<file path="src/rtl/vga_timing_pkg.sv">
// Shared VGA timing constants, scheduler state encoding and requester indices
// for the frame update scheduler.
package vga_timing_pkg;

  localparam int H_DISPLAY = 640;
  localparam int V_DISPLAY = 480;
  localparam int V_TOTAL   = 525;

  localparam int PHYS  = 0;
  localparam int SCORE = 1;
  localparam int NREQ  = 2;

  typedef enum logic [1:0] {
    ST_ACTIVE = 2'd0,
    ST_WINDOW = 2'd1,
    ST_CLOSE  = 2'd2
  } sched_state_e;

endpackage

</file>
<file path="src/rtl/rr_arbiter2.sv">
// Two-way round-robin arbiter: combinational one-hot grant, pointer moves to
// the other requester whenever a grant is actually accepted.
module rr_arbiter2
  import vga_timing_pkg::*;
(
  input  logic            clk_i,
  input  logic            rst_i,
  input  logic [NREQ-1:0] req_i,
  input  logic            accept_i,
  output logic [NREQ-1:0] gnt_o
);

  // ptr_q = 0 favours PHYS, 1 favours SCORE
  logic ptr_q;
  logic ptr_d;

  always_comb begin
    gnt_o = req_i;
    if (req_i[PHYS] && req_i[SCORE]) begin
      gnt_o = ptr_q ? 2'b10 : 2'b01;
    end
  end

  always_comb begin
    ptr_d = ptr_q;
    if (accept_i && (gnt_o != '0)) begin
      ptr_d = gnt_o[PHYS];
    end
  end

  always_ff @(posedge clk_i) begin
    if (rst_i) begin
      ptr_q <= 1'b0;
    end else begin
      ptr_q <= ptr_d;
    end
  end

endmodule

</file>
<file path="src/rtl/frame_update_scheduler.sv">
// Gates physics and score writes into the displayed-state registers so they
// only change inside an update window at the start of vertical blanking.
module frame_update_scheduler
  import vga_timing_pkg::*;
#(
  parameter int V_DISPLAY    = vga_timing_pkg::V_DISPLAY,
  parameter int V_TOTAL      = vga_timing_pkg::V_TOTAL,
  parameter int UPDATE_LINES = 40,
  parameter int BALL_X_RST   = 320,
  parameter int BALL_Y_RST   = 400
) (
  input  logic        CLK100MHZ,
  input  logic        reset,
  input  logic        p_tick,
  input  logic [9:0]  pixel_x,
  input  logic [9:0]  pixel_y,
  input  logic        phys_req,
  input  logic [9:0]  phys_x,
  input  logic [9:0]  phys_y,
  output logic        phys_gnt,
  input  logic        score_req,
  input  logic [7:0]  score_val,
  output logic        score_gnt,
  output logic [9:0]  ball_x,
  output logic [9:0]  ball_y,
  output logic [7:0]  score,
  output logic        update_win,
  output logic        frame_tick,
  output logic [15:0] frame_count,
  output logic [1:0]  overrun
);

  if (V_DISPLAY + UPDATE_LINES >= V_TOTAL) begin : g_bad_cfg
    $error("update window must close before the end of the frame");
  end

  localparam logic [9:0] OPEN_LINE   = 10'(V_DISPLAY);
  localparam logic [9:0] CLOSE_LINE  = 10'(V_DISPLAY + UPDATE_LINES);
  localparam logic [9:0] BALL_X_INIT = 10'(BALL_X_RST);
  localparam logic [9:0] BALL_Y_INIT = 10'(BALL_Y_RST);

  sched_state_e    state_q, state_d;
  logic [NREQ-1:0] served_q, served_d;
  logic [NREQ-1:0] gnt_q, gnt_d;
  logic            frame_tick_q, frame_tick_d;
  logic [15:0]     frame_count_q, frame_count_d;
  logic [1:0]      overrun_q, overrun_d;
  logic [9:0]      ball_x_q, ball_x_d;
  logic [9:0]      ball_y_q, ball_y_d;
  logic [7:0]      score_q, score_d;

  logic [NREQ-1:0] req_vec;
  logic [NREQ-1:0] arb_gnt;
  logic            in_window;
  logic            open_ev;
  logic            close_ev;

  assign req_vec   = {score_req, phys_req};
  assign in_window = (state_q == ST_WINDOW);
  assign open_ev   = p_tick && (pixel_x == '0) && (pixel_y == OPEN_LINE);
  assign close_ev  = p_tick && (pixel_x == '0) && (pixel_y == CLOSE_LINE);

  rr_arbiter2 u_arb (
    .clk_i    (CLK100MHZ),
    .rst_i    (reset),
    .req_i    (req_vec & ~served_q),
    .accept_i (in_window),
    .gnt_o    (arb_gnt)
  );

  assign gnt_d = in_window ? arb_gnt : '0;

  always_comb begin
    state_d       = state_q;
    served_d      = served_q | gnt_d;
    frame_tick_d  = 1'b0;
    frame_count_d = frame_count_q;
    overrun_d     = overrun_q;
    case (state_q)
      ST_ACTIVE: begin
        if (open_ev) begin
          state_d       = ST_WINDOW;
          frame_tick_d  = 1'b1;
          frame_count_d = frame_count_q + 16'd1;
          served_d      = '0;
        end
      end
      ST_WINDOW: begin
        if (close_ev) begin
          state_d = ST_CLOSE;
        end
      end
      ST_CLOSE: begin
        state_d   = ST_ACTIVE;
        // anything still pending and unserved missed this window
        overrun_d = overrun_q | (req_vec & ~served_q);
      end
      default: state_d = ST_ACTIVE;
    endcase
  end

  always_comb begin
    ball_x_d = gnt_d[PHYS]  ? phys_x    : ball_x_q;
    ball_y_d = gnt_d[PHYS]  ? phys_y    : ball_y_q;
    score_d  = gnt_d[SCORE] ? score_val : score_q;
  end

  always_ff @(posedge CLK100MHZ) begin
    if (reset) begin
      state_q       <= ST_ACTIVE;
      served_q      <= '0;
      gnt_q         <= '0;
      frame_tick_q  <= 1'b0;
      frame_count_q <= '0;
      overrun_q     <= '0;
      ball_x_q      <= BALL_X_INIT;
      ball_y_q      <= BALL_Y_INIT;
      score_q       <= '0;
    end else begin
      state_q       <= state_d;
      served_q      <= served_d;
      gnt_q         <= gnt_d;
      frame_tick_q  <= frame_tick_d;
      frame_count_q <= frame_count_d;
      overrun_q     <= overrun_d;
      ball_x_q      <= ball_x_d;
      ball_y_q      <= ball_y_d;
      score_q       <= score_d;
    end
  end

  assign phys_gnt    = gnt_q[PHYS];
  assign score_gnt   = gnt_q[SCORE];
  assign ball_x      = ball_x_q;
  assign ball_y      = ball_y_q;
  assign score       = score_q;
  assign update_win  = in_window;
  assign frame_tick  = frame_tick_q;
  assign frame_count = frame_count_q;
  assign overrun     = overrun_q;

endmodule

</file>
<file path="config.mk">
export PLATFORM = ihp-sg13g2
export DESIGN_NAME = frame_update_scheduler
export DESIGN_NICKNAME = d
export VERILOG_FILES = /design/src/rtl/vga_timing_pkg.sv /design/src/rtl/rr_arbiter2.sv /design/src/rtl/frame_update_scheduler.sv
export SDC_FILE = /design/constraint.sdc
export NUM_CORES = 1
export LEC_CHECK = 0
export ABC_AREA = 1
export BUFFER_PORTS_ARGS = -buffer_cell sg13g2_buf_2
export CORE_ASPECT_RATIO = 0.5
export CORE_MARGIN = 30
export CORE_UTILIZATION = 40
export DETAILED_ROUTE_END_ITERATION = 8
export PLACE_DENSITY = 0.72
export RECOVER_POWER = 50
export SLEW_MARGIN = 20
export SYNTH_ARGS = -nofsm -noshare
export SYNTH_HDL_FRONTEND = slang
export SYNTH_HIERARCHICAL = 1
export SYNTH_SLANG_ARGS = --single-unit
</file>
<file path="constraint.sdc">
create_clock -name CLK100MHZ -period 2.65 [get_ports CLK100MHZ]
set_input_delay 0.3975 -clock CLK100MHZ [delete_from_list [all_inputs] [get_ports CLK100MHZ]]
set_output_delay 0.3975 -clock CLK100MHZ [all_outputs]
set_load 0.01 [all_outputs]
</file>
**Word-level counts from Yosys, hierarchy flattened**

Index checks and enable logic that the tools add are counted.

- Bits in registers: 54
- Output and inout bits: 50
- Logic and storage cells: 42
- Input bits: 53

- Add/subtract/negate cells: 1
- Eq/ne operators: 6
- Bitwise logic cells: 5
- Reduce and logical (&&, ||, !) cells: 11
- Mux-type cells: 9

Operators by type and width:

| operator | number |
|---|---|
| 16-bit by 1-bit adder with 16-bit output (second input constant) | 1 |
| 2-bit two-way mux | 7 |
| 10-bit equality test (second input constant) | 1 |
| 10-bit by 9-bit equality test with 1-bit output (second input constant) | 1 |
| 10-bit logical NOT | 1 |
| 1-bit logical AND | 5 |
| 2-bit bitwise OR | 2 |
| 2-bit one-hot mux with 2 select lines | 1 |
| 2-bit AND reduction | 2 |
| 2-bit bitwise AND | 1 |
| 2-bit by 1-bit equality test with 1-bit output (second input constant) | 1 |
| 2-bit equality test (second input constant) | 1 |
| 2-bit logical NOT | 1 |
| 2-bit by 1-bit inequality test with 1-bit output (second input constant) | 1 |
| 2-bit inequality test (second input constant) | 1 |
| 2-bit inverter | 1 |
| 2-bit nonzero test | 1 |
| 2-bit OR reduction | 1 |
| 1-bit two-way mux | 1 |
| 1-bit inverter | 1 |

**Depth between registers and ports, before layout**

Gate-level depths: netlist (run 1).

- Depth in word-level cells: 8
- Depth in mapped cells: 11
- Gate-level depth less buffers: 11

**Cells and area by module**

Netlist (run 1), hierarchy kept.

By module, submodules not included:

| module | instances | area each (µm²) | cells an instance |
|---|---|---|---|
| frame_update_scheduler | 1 | 4497.9 | 284 |
| rr_arbiter2 | 1 | 128.8 | 11 |

**Worst setup path before layout (run 1)**

OpenSTA, ideal clock, no wires.

- Path kind: input to register
- Start: in pixel_y[3]
- End: reg frame_count_q[11], in the netlist frame_count[11]
- Arrival time: 1262 ps
- Setup time: 126 ps
- Required time: 2524 ps
- Path slack: 1262 ps
- Buffers on the path: 0
- Stages on the path: 9
- Cells stage by stage: nor2_2 -> nand3b_1 -> nor3_2 -> nand2_2 -> nor2_2 -> nand2_2 -> nor4_2 -> a21oi_1 -> nor3_2

- Longest elaborated chain between the ends: 3

Ends and longest elaborated chain:

| item | RTL line | source |
|---|---|---|
| start: declaration | frame_update_scheduler.sv:16 | `input logic [9:0] pixel_y,` |
| 10-bit by 9-bit equality test with 1-bit output | frame_update_scheduler.sv:60 | `assign open_ev = p_tick && (pixel_x == '0) && (pixel_y == OPEN_LINE);` |
| 1-bit logical AND | frame_update_scheduler.sv:60 |  |
| 2-bit AND reduction (no line) | -- |  |
| end signal: assignment | frame_update_scheduler.sv:124 | `frame_count_q <= frame_count_d;` |
| end: declaration | frame_update_scheduler.sv:46 | `logic [15:0] frame_count_q, frame_count_d;` |

Every way passes these cells.
A chain may end at the register's enable or synchronous reset.

**Worst setup path after layout (run 1)**

Same ends and word-level chain as after synthesis.

==> metrics.cfg, run 1 <==
[status]
status=finished clean

[sta]
setup_viol=0
finalHoldViolCount=0
skew_ns=0.00151
period_minus_slack_ns=1.44
relSlewSlack_pct=89.4
period_share_pct=54.3
fmaxAchievable_ghz=0.695
maxSlewViolCount=0
drv_fanout=0
grt_setup_unrepaired=no
tns_ns=0
setup_slack_ns=1.21
tightest_slew_ns=0.265

[synth]
synth_top_area_cell=dfrbpq_1
synth_seq_cells=54
synthDistinctLibCells=26
yosys.area.top_type_share_pct=57.2
synth.avg_cell_area_um2=15.7
synth-main-ff-cell=dfrbpq_1
netlist_area_mm2=0.00463
synth.area.top_cells=dfrbpq_1 (57%), a21oi_1 (8.2%), inv_1 (5.9%), o21ai_1 (5.7%), nand2_1 (4.4%)
syn_inst=295
yosys_warnings=4
yosysSeqAreaShare_pct=57.2

[cts]
cts.sinks=54
cts_tree=done
postCtsResizedCells=0
cts_hold_buf=0
path_clk_slew_ns=0.03
clock_path_buffers=2
numCtsBuffers=9
cts_max_level=3
worstSkewPairLatency_ns=0.17
clk_root_buffer_cell=buf_8
cts_setup_buffers=0

[drt]
wl_per_cell_um=22.6
route.detailed.drc=0
first_pass_iters=4
ant_nets=0
drt-metal2-wl_um=6510
first_iter_violations=87
wl_metal3_um=3740
num_vias=2209
metal4WireLength_um=246
post_drt_via_cell_ratio=4.75
wirelength_um=10500

[global_routing]
antenna_found_initial=0
grt_overflow=0
grt_max_degree=9
grtUsageTotal_pct=4.86
grt_pass1_vias=2362
grt_pass1_wl_um=15600

[layout]
diodes=0
final_util_pct=53.2
area_delta_synth_final_pct=31.8
drive_gt1_share_pct=15.9
fillCellCount=705
nNetsFinal=518
finalNonFillerCells=465

[setup_path]
crit_type=input port to flop
cp.required_ns=2.70
rr_endpoint=frame_count[15]
worstPathMaxFanout=4
r2r_start=frame_count[3]
critPathLaunchType=input port
ff2ff_setup_slack_ns=1.28
critical_path_buf_inv_count=1
crit_path_max_incr_delay_ns=0.18
cp-endpoint=frame_count[11]
end_kind=flop
slowest_stage=nor3_2
crit_path_cell_trace=buf_2 > nor2_2 > nand3b_1 > nor3_2 > nand2_2 > nor2_2 > nand2_2 > nor4_2 > a21oi_1 > nor3_2
path_delay_family=simple AND/OR/NAND/NOR gates
cp-startpoint=pixel_y[3]
arrival_ns=1.49
path_depth=10
reg2reg_depth=10

[place]
routabilityCongestion=0.504
dp_hpwl_um=8980
place_inst=454
place_ws_ns=1.04
port_buffers=102

[floorplan]
core_mm2=0.0115
die_h_um=136
io_pins=103
die_x_um=212
n_tap_cell=0
die-area_mm2=0.0289
rows=20
initial_utilization_pct=40.3

[pwr]
power_uw=1590
cellPowerDensity_mw_per_mm2=261
p_leak_uw=0.352
peakVddDrop_v=0.00187

[flow_run]
timing.max_cap.violations=0

[min_path]
min_path_type=flop to flop

-- cells in the mapped netlist (2+ instances only) --
cell type  instances
buf_1             10
inv_1             50
tiehi              2
inv_2              4
nand3_1            7
nor2b_1            6
nor3_2             2
dfrbpq_1          54
nand2b_1           3
nand4_1            8
a21oi_1           42
nand2_2            2
nor4_1             4
xnor2_1            3
o21ai_1           29
nand2_1           28
nor2_1            19
nor3_1            13
nor2_2             2
-- layout make-up --
class | instances | area [um^2] | area share (%)
Clock buffer | 9 | 212 | 3.48
Clock inverter | 2 | 10.9 | 0.179
Inverter | 55 | 312 | 5.12
Multi-Input combinational cell | 174 | 1580 | 25.9
Sequential cell | 54 | 2650 | 43.4
Tie cell | 54 | 392 | 6.43
Timing Repair Buffer | 117 | 943 | 15.5
-- tightest hold or removal path, stage by stage (launching register included) --
cell,delay (ns)
dfrbpq_1,0.17
inv_1,0.03
a21oi_1,0.05
-- placed cells by master, fill, tap and decap left out, types with 4 or more instances in the layout --
| cell | count |
|---|---|
| nor2b_1 | 6 |
| tiehi | 54 |
| dfrbpq_1 | 54 |
| nor4_1 | 4 |
| buf_8 | 9 |
| a21oi_1 | 42 |
| nand4_1 | 8 |
| o21ai_1 | 29 |
| buf_1 | 65 |
| inv_2 | 4 |
| inv_1 | 52 |
| nor3_1 | 13 |
| nor2_1 | 19 |
| buf_2 | 52 |
| nand2_1 | 28 |
| nand3_1 | 7 |
-- sequential cells by signal, summed over array words and instances, names as in the netlist --
register / flops
ball_x: 10
ball_y: 10
gnt_q: 2
u_arb/ptr_q: 1
served_q: 2
overrun: 2
state_q: 2
score: 8
frame_count: 16
frame_tick: 1
-- where the power goes --
group | internal, uW | switching, uW
logic | 26.3 | 34.3
registers | 1090 | 0.0000957
clock network | 252 | 186
total | 1370 | 221
-- how the worst min path moves through the flow --
stage | from | endpoint | slack [ns] | cells after the start
4_1_cts | ball_y[5] | ball_y[5] | 0.29 | 2
3_3_place_gp | score[7] | score[7] | 0.28 | 2
2_1_floorplan | served_q[1] | served_q[1] | 0.27 | 2
6_report | score[0] | score[0] | 0.28 | 2
5_1_grt | score[7] | score[7] | 0.30 | 2
3_5_place_dp | score[0] | score[0] | 0.28 | 2
-- through the flow --
step | hold WS [ns] | cell area (um^2)
after global placement | 0.275 | 5970
after CTS | 0.290 | 6190
after floorplan | 0.270 | 5000
after global routing | 0.303 | 6100
after detailed placement | 0.280 | 5970
final | 0.281 | 6100
-- logic make-up (layout without fill, tap and decap cells) --
family,after synthesis,after routing,share of synthesized area [%]
and+or+nand+nor,99,99,19.0
buffers and inverters,65,183,8.31
other,2,54,0.314
AOI/OAI and AO/OA,71,71,13.9
DFF,54,54,57.2
xor gates and xnor gates,4,4,1.25
-- metal layers --
layer	part of all wire [%]	GRT usage (%)	up-vias
Metal1	-	-	1284
Metal2	62	13.8	903
Metal3	36	6.64	22
Metal4	2.3	0	0
Metal5	0	0	-
No activity file was read; power rests on OpenSTA's default activity.
==> inputs of run 2 (changes only) <==
PLACE_DENSITY = 0.75   (was 0.72)
clock period = 1.2 ns   (was 2.65 ns; I/O delays follow)
==> run 2 against run 1 <==
The flow now finishes with violations (setup timing). Worst setup slack lost 1.3 ns. Die area did not move. Non-clock buffer count up 67. Largest power group unchanged. Via count grew 12%.
==> metrics.cfg, run 2 (synthesized netlist as in run 1, its figures left out) <==
[global_routing]
grt_pass1_vias=2518  ; +6.6%
antenna_found_initial=0  ; unchanged
grt_pass1_wl_um=16600  ; +6.9%
grtUsageTotal_pct=5.14  ; +0.27 points
grt_max_degree=9  ; unchanged
grt_overflow=0  ; unchanged

[cts]
cts.sinks=54  ; unchanged
cts_tree=done
cts_hold_buf=0  ; unchanged
worstSkewPairLatency_ns=0.17  ; about the same
clock_path_buffers=2  ; unchanged
clk_root_buffer_cell=buf_8
cts_max_level=3  ; unchanged
path_clk_slew_ns=0.03  ; about the same
numCtsBuffers=9  ; unchanged

[drt]
wl_metal3_um=3650  ; -2.5%
top_layer=Metal4
num_vias=2472  ; +12%
post_drt_via_cell_ratio=4.65  ; -2.2%
first_iter_violations=110  ; +26%
wl_per_cell_um=21.0  ; -6.9%
ant_nets=0  ; unchanged
wirelength_um=11200  ; +6.5%
route.detailed.drc=0  ; unchanged
metal4WireLength_um=239  ; -2.8%
first_pass_iters=4  ; unchanged
drt-metal2-wl_um=7290  ; +12%

[flow_run]
timing.max_cap.violations=0  ; unchanged

[sta]
grt_setup_unrepaired=yes
period_minus_slack_ns=1.26
fmaxAchievable_ghz=0.794
maxSlewViolCount=0  ; unchanged
hold_slack_ns=0.191  ; -0.0899 ns
finalHoldViolCount=0  ; unchanged
relSlewSlack_pct=92.1  ; +2.7 points
setup_viol=3  ; +3
drv_fanout=0  ; unchanged
setup_slack_ns=-0.0597  ; -1.27 ns
period_share_pct=105
skew_ns=0.00226  ; +0.000757 ns
tightest_slew_ns=0.198  ; -0.0670 ns

[setup_path]
end_kind=flop
slowest_stage=dfrbpq_1
arrival_ns=1.31  ; -0.18 ns
critical_path_buf_inv_count=1  ; unchanged
worstPathMaxFanout=3  ; -1
path_delay_family=simple AND/OR/NAND/NOR gates
rr_endpoint=frame_count[15]
crit_type=flop to flop
r2r_start=frame_count[3]
reg2reg_depth=12  ; +2
critPathLaunchType=flop
crit_path_max_incr_delay_ns=0.19  ; about the same
crit_path_cell_trace=nand2_2 > nor2_2 > nand4_1 > nor3_2 > nand3_1 > buf_4 > nor2_1 > nand3_1 > nand2_1 > nand2_1 > nand2_2 > a21oi_2
cp.required_ns=1.25  ; -1.45 ns
path_depth=12  ; +2
ff2ff_setup_slack_ns=-0.06  ; -1.34 ns

[layout]
final_util_pct=58.7  ; +5.5 points
largest_reg_flops=16  ; unchanged
most-common-layout-cells=buf_1 (120), buf_2 (62), tiehi (54), inv_1 (51), dfrbpq_1 (50)
nNetsFinal=585  ; +13%
drive_gt1_share_pct=21.1  ; +5.1 points
final_common_cell=buf_1
fillCellCount=661  ; -6.2%
diodes=0  ; unchanged
area_delta_synth_final_pct=45.4

[place]
routabilityCongestion=0.499  ; -0.99%
port_buffers=102  ; unchanged
dp_hpwl_um=9390  ; +4.6%

[floorplan]
n_tap_cell=0  ; unchanged
core_mm2=0.0115  ; unchanged
rows=20  ; unchanged
io_pins=103  ; unchanged
initial_utilization_pct=40.3  ; unchanged
die-area_mm2=0.0289  ; unchanged
die_x_um=212  ; unchanged
die_h_um=136  ; unchanged

[pwr]
cellPowerDensity_mw_per_mm2=524  ; +100%
peakVddDrop_v=0.00962  ; +410%
power_uw=3520  ; +120%
p_leak_uw=0.321  ; -8.7%

[min_path]
whs_path_depth=3  ; +1
min_path_type=input port to flop
worstHoldEndpoint=ball_x[8]
worstHoldStart=phys_x[8]

[status]
violations=setup timing
status=finished with violations

==> run 2: area by class of cell <==
cell class | instances | area, um^2 | share of cell area (%)
Inverter | 55 | 314 | 4.67
Tie cell | 54 | 392 | 5.83
Sequential cell | 54 | 2650 | 39.4
Clock buffer | 9 | 212 | 3.16
Clock inverter | 2 | 10.9 | 0.162
Timing Repair Buffer | 184 | 1460 | 21.7
Multi-Input combinational cell | 174 | 1680 | 25.0
==> run 2: stage by stage <==
step                setup slack, ns  instance area [um^2]  instances  TNS [ns]
global placement             -0.103                  6410        512    -0.665
CTS                          -0.100                  6690        526    -0.220
floorplan                    0.0236                  5000        347         0
finish                      -0.0597                  6730        532   -0.0930
global route                 -0.190                  6730        532    -0.974
detailed placement           -0.162                  6410        512    -0.988
==> run 2: metal layers <==
| metal | vias up | GRT usage [%] |
|---|---|---|
| Metal2 | 1002 | 15.2 |
| Metal3 | 47 | 6.49 |
| Metal4 | 0 | 0 |
| Metal5 | - | 0 |
| Metal1 | 1423 | - |
==> run 2: timing repair <==
action                     4_1_cts  5_1_grt
gates resized for setup         11       16
setup buffers                    3        6
cloned                           0        0
pin swaps                        8       12
setup endpoints to repair        6       18
==> run 2: where the power goes <==
group	total, uW	internal (uW)	switching [uW]
clock	963	557	406
sequential	2410	2410	0.000188
combinational	150	68.4	81.8
total	3520	3040	488
==> run 2: worst min-delay path, cell delays in order <==
cell	delay (ns)
buf_2	0.06
inv_1	0.03
o21ai_1	0.06
==> run 2: worst max-delay path by stage <==
stage                   start         endpoint  slack, ns
4_1_cts        frame_count[4]  frame_count[14]      -0.10
2_1_floorplan  frame_count[3]  frame_count[15]       0.02
6_report       frame_count[3]  frame_count[15]      -0.06
5_1_grt        frame_count[3]  frame_count[15]      -0.19
3_5_place_dp       pixel_x[8]  frame_count[11]      -0.16
3_3_place_gp   frame_count[3]  frame_count[15]      -0.10
==> inputs of run 3 (changes only) <==
==> constraint.sdc (replaced) <==
create_clock -name CLK100MHZ -period 1.2 [get_ports CLK100MHZ]
set_input_delay 0.18 -clock CLK100MHZ [delete_from_list [all_inputs] [get_ports CLK100MHZ]]
set_output_delay 0.18 -clock CLK100MHZ [all_outputs]
set_load 0.05 [all_outputs]
==> run 3 against run 2 <==
The run still ends with setup timing unresolved. First-iteration DRC count is 20% lower. Critical path depth shrank 1. Largest power group unchanged. Non-clock buffer count down 4. Sequential power hardly changed. Via count up 0.40%. Power up 2.1%. Clock power rose by 8%. Clock-buffer cell count grew 5. Worst setup slack got worse by 0.018 ns.
==> metrics.cfg, run 3 (synthesized netlist as in run 1, its figures left out) <==
[setup_path]
ff2ff_setup_slack_ns=-0.08  ; -0.02 ns
arrival_ns=1.33  ; +0.02 ns
cp.required_ns=1.25  ; about the same
critPathLaunchType=flop
reg2reg_depth=11  ; -1
worstPathMaxFanout=3  ; unchanged
end_kind=flop
rr_endpoint=frame_count[14]
r2r_start=frame_count[1]
crit_type=flop to flop

[cts]
numCtsBuffers=9  ; unchanged
cts.sinks=54  ; unchanged
worstSkewPairLatency_ns=0.18  ; about the same
path_clk_slew_ns=0.03  ; about the same
cts_tree=done
clock_path_buffers=2  ; unchanged
cts_max_level=3  ; unchanged
clk_root_buffer_cell=buf_8

[sta]
relSlewSlack_pct=90.1  ; -2.0 points
period_share_pct=106  ; +1.5 points
tightest_slew_ns=0.247  ; +0.0490 ns
maxSlewViolCount=0  ; unchanged
finalHoldViolCount=0  ; unchanged
period_minus_slack_ns=1.28  ; +0.0178 ns
setup_viol=7  ; +4
setup_slack_ns=-0.0774  ; -0.0178 ns
skew_ns=0.00396  ; +0.00170 ns
drv_fanout=0  ; unchanged
grt_setup_unrepaired=yes
fmaxAchievable_ghz=0.783  ; -1.4%

[pwr]
p_comb_share_pct=4.2  ; about the same
power_frac_seq_pct=67.0  ; -1.4 points
p_clk_share_pct=28.9  ; +1.6 points
p_leak_uw=0.320  ; -0.34%
p_sw_share_pct=14.4  ; +0.53 points
cellPowerDensity_mw_per_mm2=531  ; +1.4%
peakVddDrop_v=0.00650  ; -32%
netSwitchingPower_uw=517  ; +6.1%
intPower_uw=3080  ; +1.5%

[global_routing]
grt_pass1_vias=2611  ; +3.7%
grt_pass1_wl_um=17800  ; +6.9%
grt_max_degree=9  ; unchanged
antenna_found_initial=0  ; unchanged
grtUsageTotal_pct=5.53  ; +0.39 points
grt_overflow=0  ; unchanged

[floorplan]
die-area_mm2=0.0289  ; unchanged
die_x_um=212  ; unchanged
n_tap_cell=0  ; unchanged
initial_utilization_pct=40.3  ; unchanged
rows=20  ; unchanged
core_mm2=0.0115  ; unchanged
die_h_um=136  ; unchanged
io_pins=103  ; unchanged

[status]
status=finished with violations
violations=setup timing

[drt]
post_drt_via_cell_ratio=4.66  ; +0.22%
first_iter_violations=88  ; -20%
ant_nets=0  ; unchanged
num_vias=2482  ; +0.40%
first_pass_iters=4  ; unchanged
wirelength_um=11900  ; +6.1%
route.detailed.drc=0  ; unchanged
wl_per_cell_um=22.2  ; +5.9%

[min_path]
worstHoldStart=phys_y[8]
whs_path_depth=3  ; unchanged
worstHoldEndpoint=ball_y[8]
min_path_type=input port to flop

[layout]
drive_gt1_share_pct=24.6  ; +3.5 points
multi_input_area_mm2=0.00167  ; -0.65%
nNetsFinal=581  ; -0.68%
largest_reg_flops=16  ; unchanged
fillCellCount=671  ; +1.5%
diodes=0  ; unchanged
most-common-layout-cells=buf_1 (105), buf_2 (76), tiehi (54), inv_1 (50), dfrbpq_1 (47)
finalInstanceArea_mm2=0.00678  ; +0.78%
seqCellArea_mm2=0.00266  ; +0.21%
area_delta_synth_final_pct=46.5
final_common_cell=buf_1

[place]
routabilityCongestion=0.517  ; +3.5%
place_ws_ns=-0.138  ; +0.0238 ns
placed_area_mm2=0.00639  ; -0.25%
dp_hpwl_um=9850  ; +4.9%
port_buffers=102  ; unchanged

[flow_run]
timing.max_cap.violations=0  ; unchanged

==> run 3: cell count changes in the layout (fill, tap and decap cells not counted), sizes merged <==
cell and change:
buf +1
==> run 3: worst max path at each step <==
stage | start | end | slack (ns) | cells after the start
2_1_floorplan | frame_count[1] | frame_count[15] | -0.04 | 11
3_3_place_gp | pixel_x[3] | frame_count[11] | -0.09 | 10
3_5_place_dp | pixel_y[3] | frame_count[11] | -0.14 | 10
4_1_cts | frame_count[3] | frame_count[15] | -0.06 | 11
5_1_grt | frame_count[5] | frame_count[14] | -0.21 | 11
6_report | frame_count[1] | frame_count[14] | -0.08 | 11
==> run 3: repair_timing <==
action	4_1_cts	5_1_grt
pin swaps	14	12
cloned	0	0
endpoints found under the setup margin	8	12
resized for setup	3	18
setup buffers	6	9
hold buffers	0	0
==> run 3: worst max-delay path, cell delays in order, from the launching register on <==
cell,delay (ns)
dfrbpq_2,0.20
nand2_2,0.06
inv_2,0.04
nand4_1,0.13
nor3_2,0.09
nand3_1,0.11
buf_4,0.11
nor3_2,0.09
buf_1,0.10
xor2_1,0.10
nand2_1,0.06
a21oi_1,0.07
==> run 3: cell type report <==
class	count	area share (%)
flip-flops and latches	54	39.2
multi-input cells	174	24.7
repair buffers	180	21.9
tie cells	54	5.78
inverters	55	4.66
clock buffers	14	3.67
clock inverters	2	0.161
==> run 3: power groups by stage <==
stage | registers (uW) | logic, uW | clock network [uW]
2_1_floorplan | 2430 | 58.4 | 0
3_3_place_gp | 2430 | 140 | 0
3_5_place_dp | 2430 | 145 | 0
4_1_cts | 2410 | 145 | 1070
5_1_grt | 2410 | 170 | 1140
6_report | 2410 | 150 | 1040
==> run 3: stage by stage <==
stage	instances	utilization (%)	TNS (ns)	power, uW	hold WS, ns
after floorplan	347	-	-0.0758	2490	0.233
after global placement	503	55.7	-0.417	2580	0.270
after detailed placement	503	55.7	-0.787	2580	0.276
after CTS	525	58.5	-0.131	3620	0.162
after global routing	533	59.1	-1.29	3720	0.172
final	533	59.1	-0.199	3600	0.175
==> run 3: routing by layer <==
layer / up-vias / track usage, % / wire [um]
Metal5: - / 0 / 0
Metal1: 1420 / - / -
Metal2: 1042 / 15.6 / 7570
Metal4: 0 / 0.0158 / 129
Metal3: 20 / 7.56 / 4150
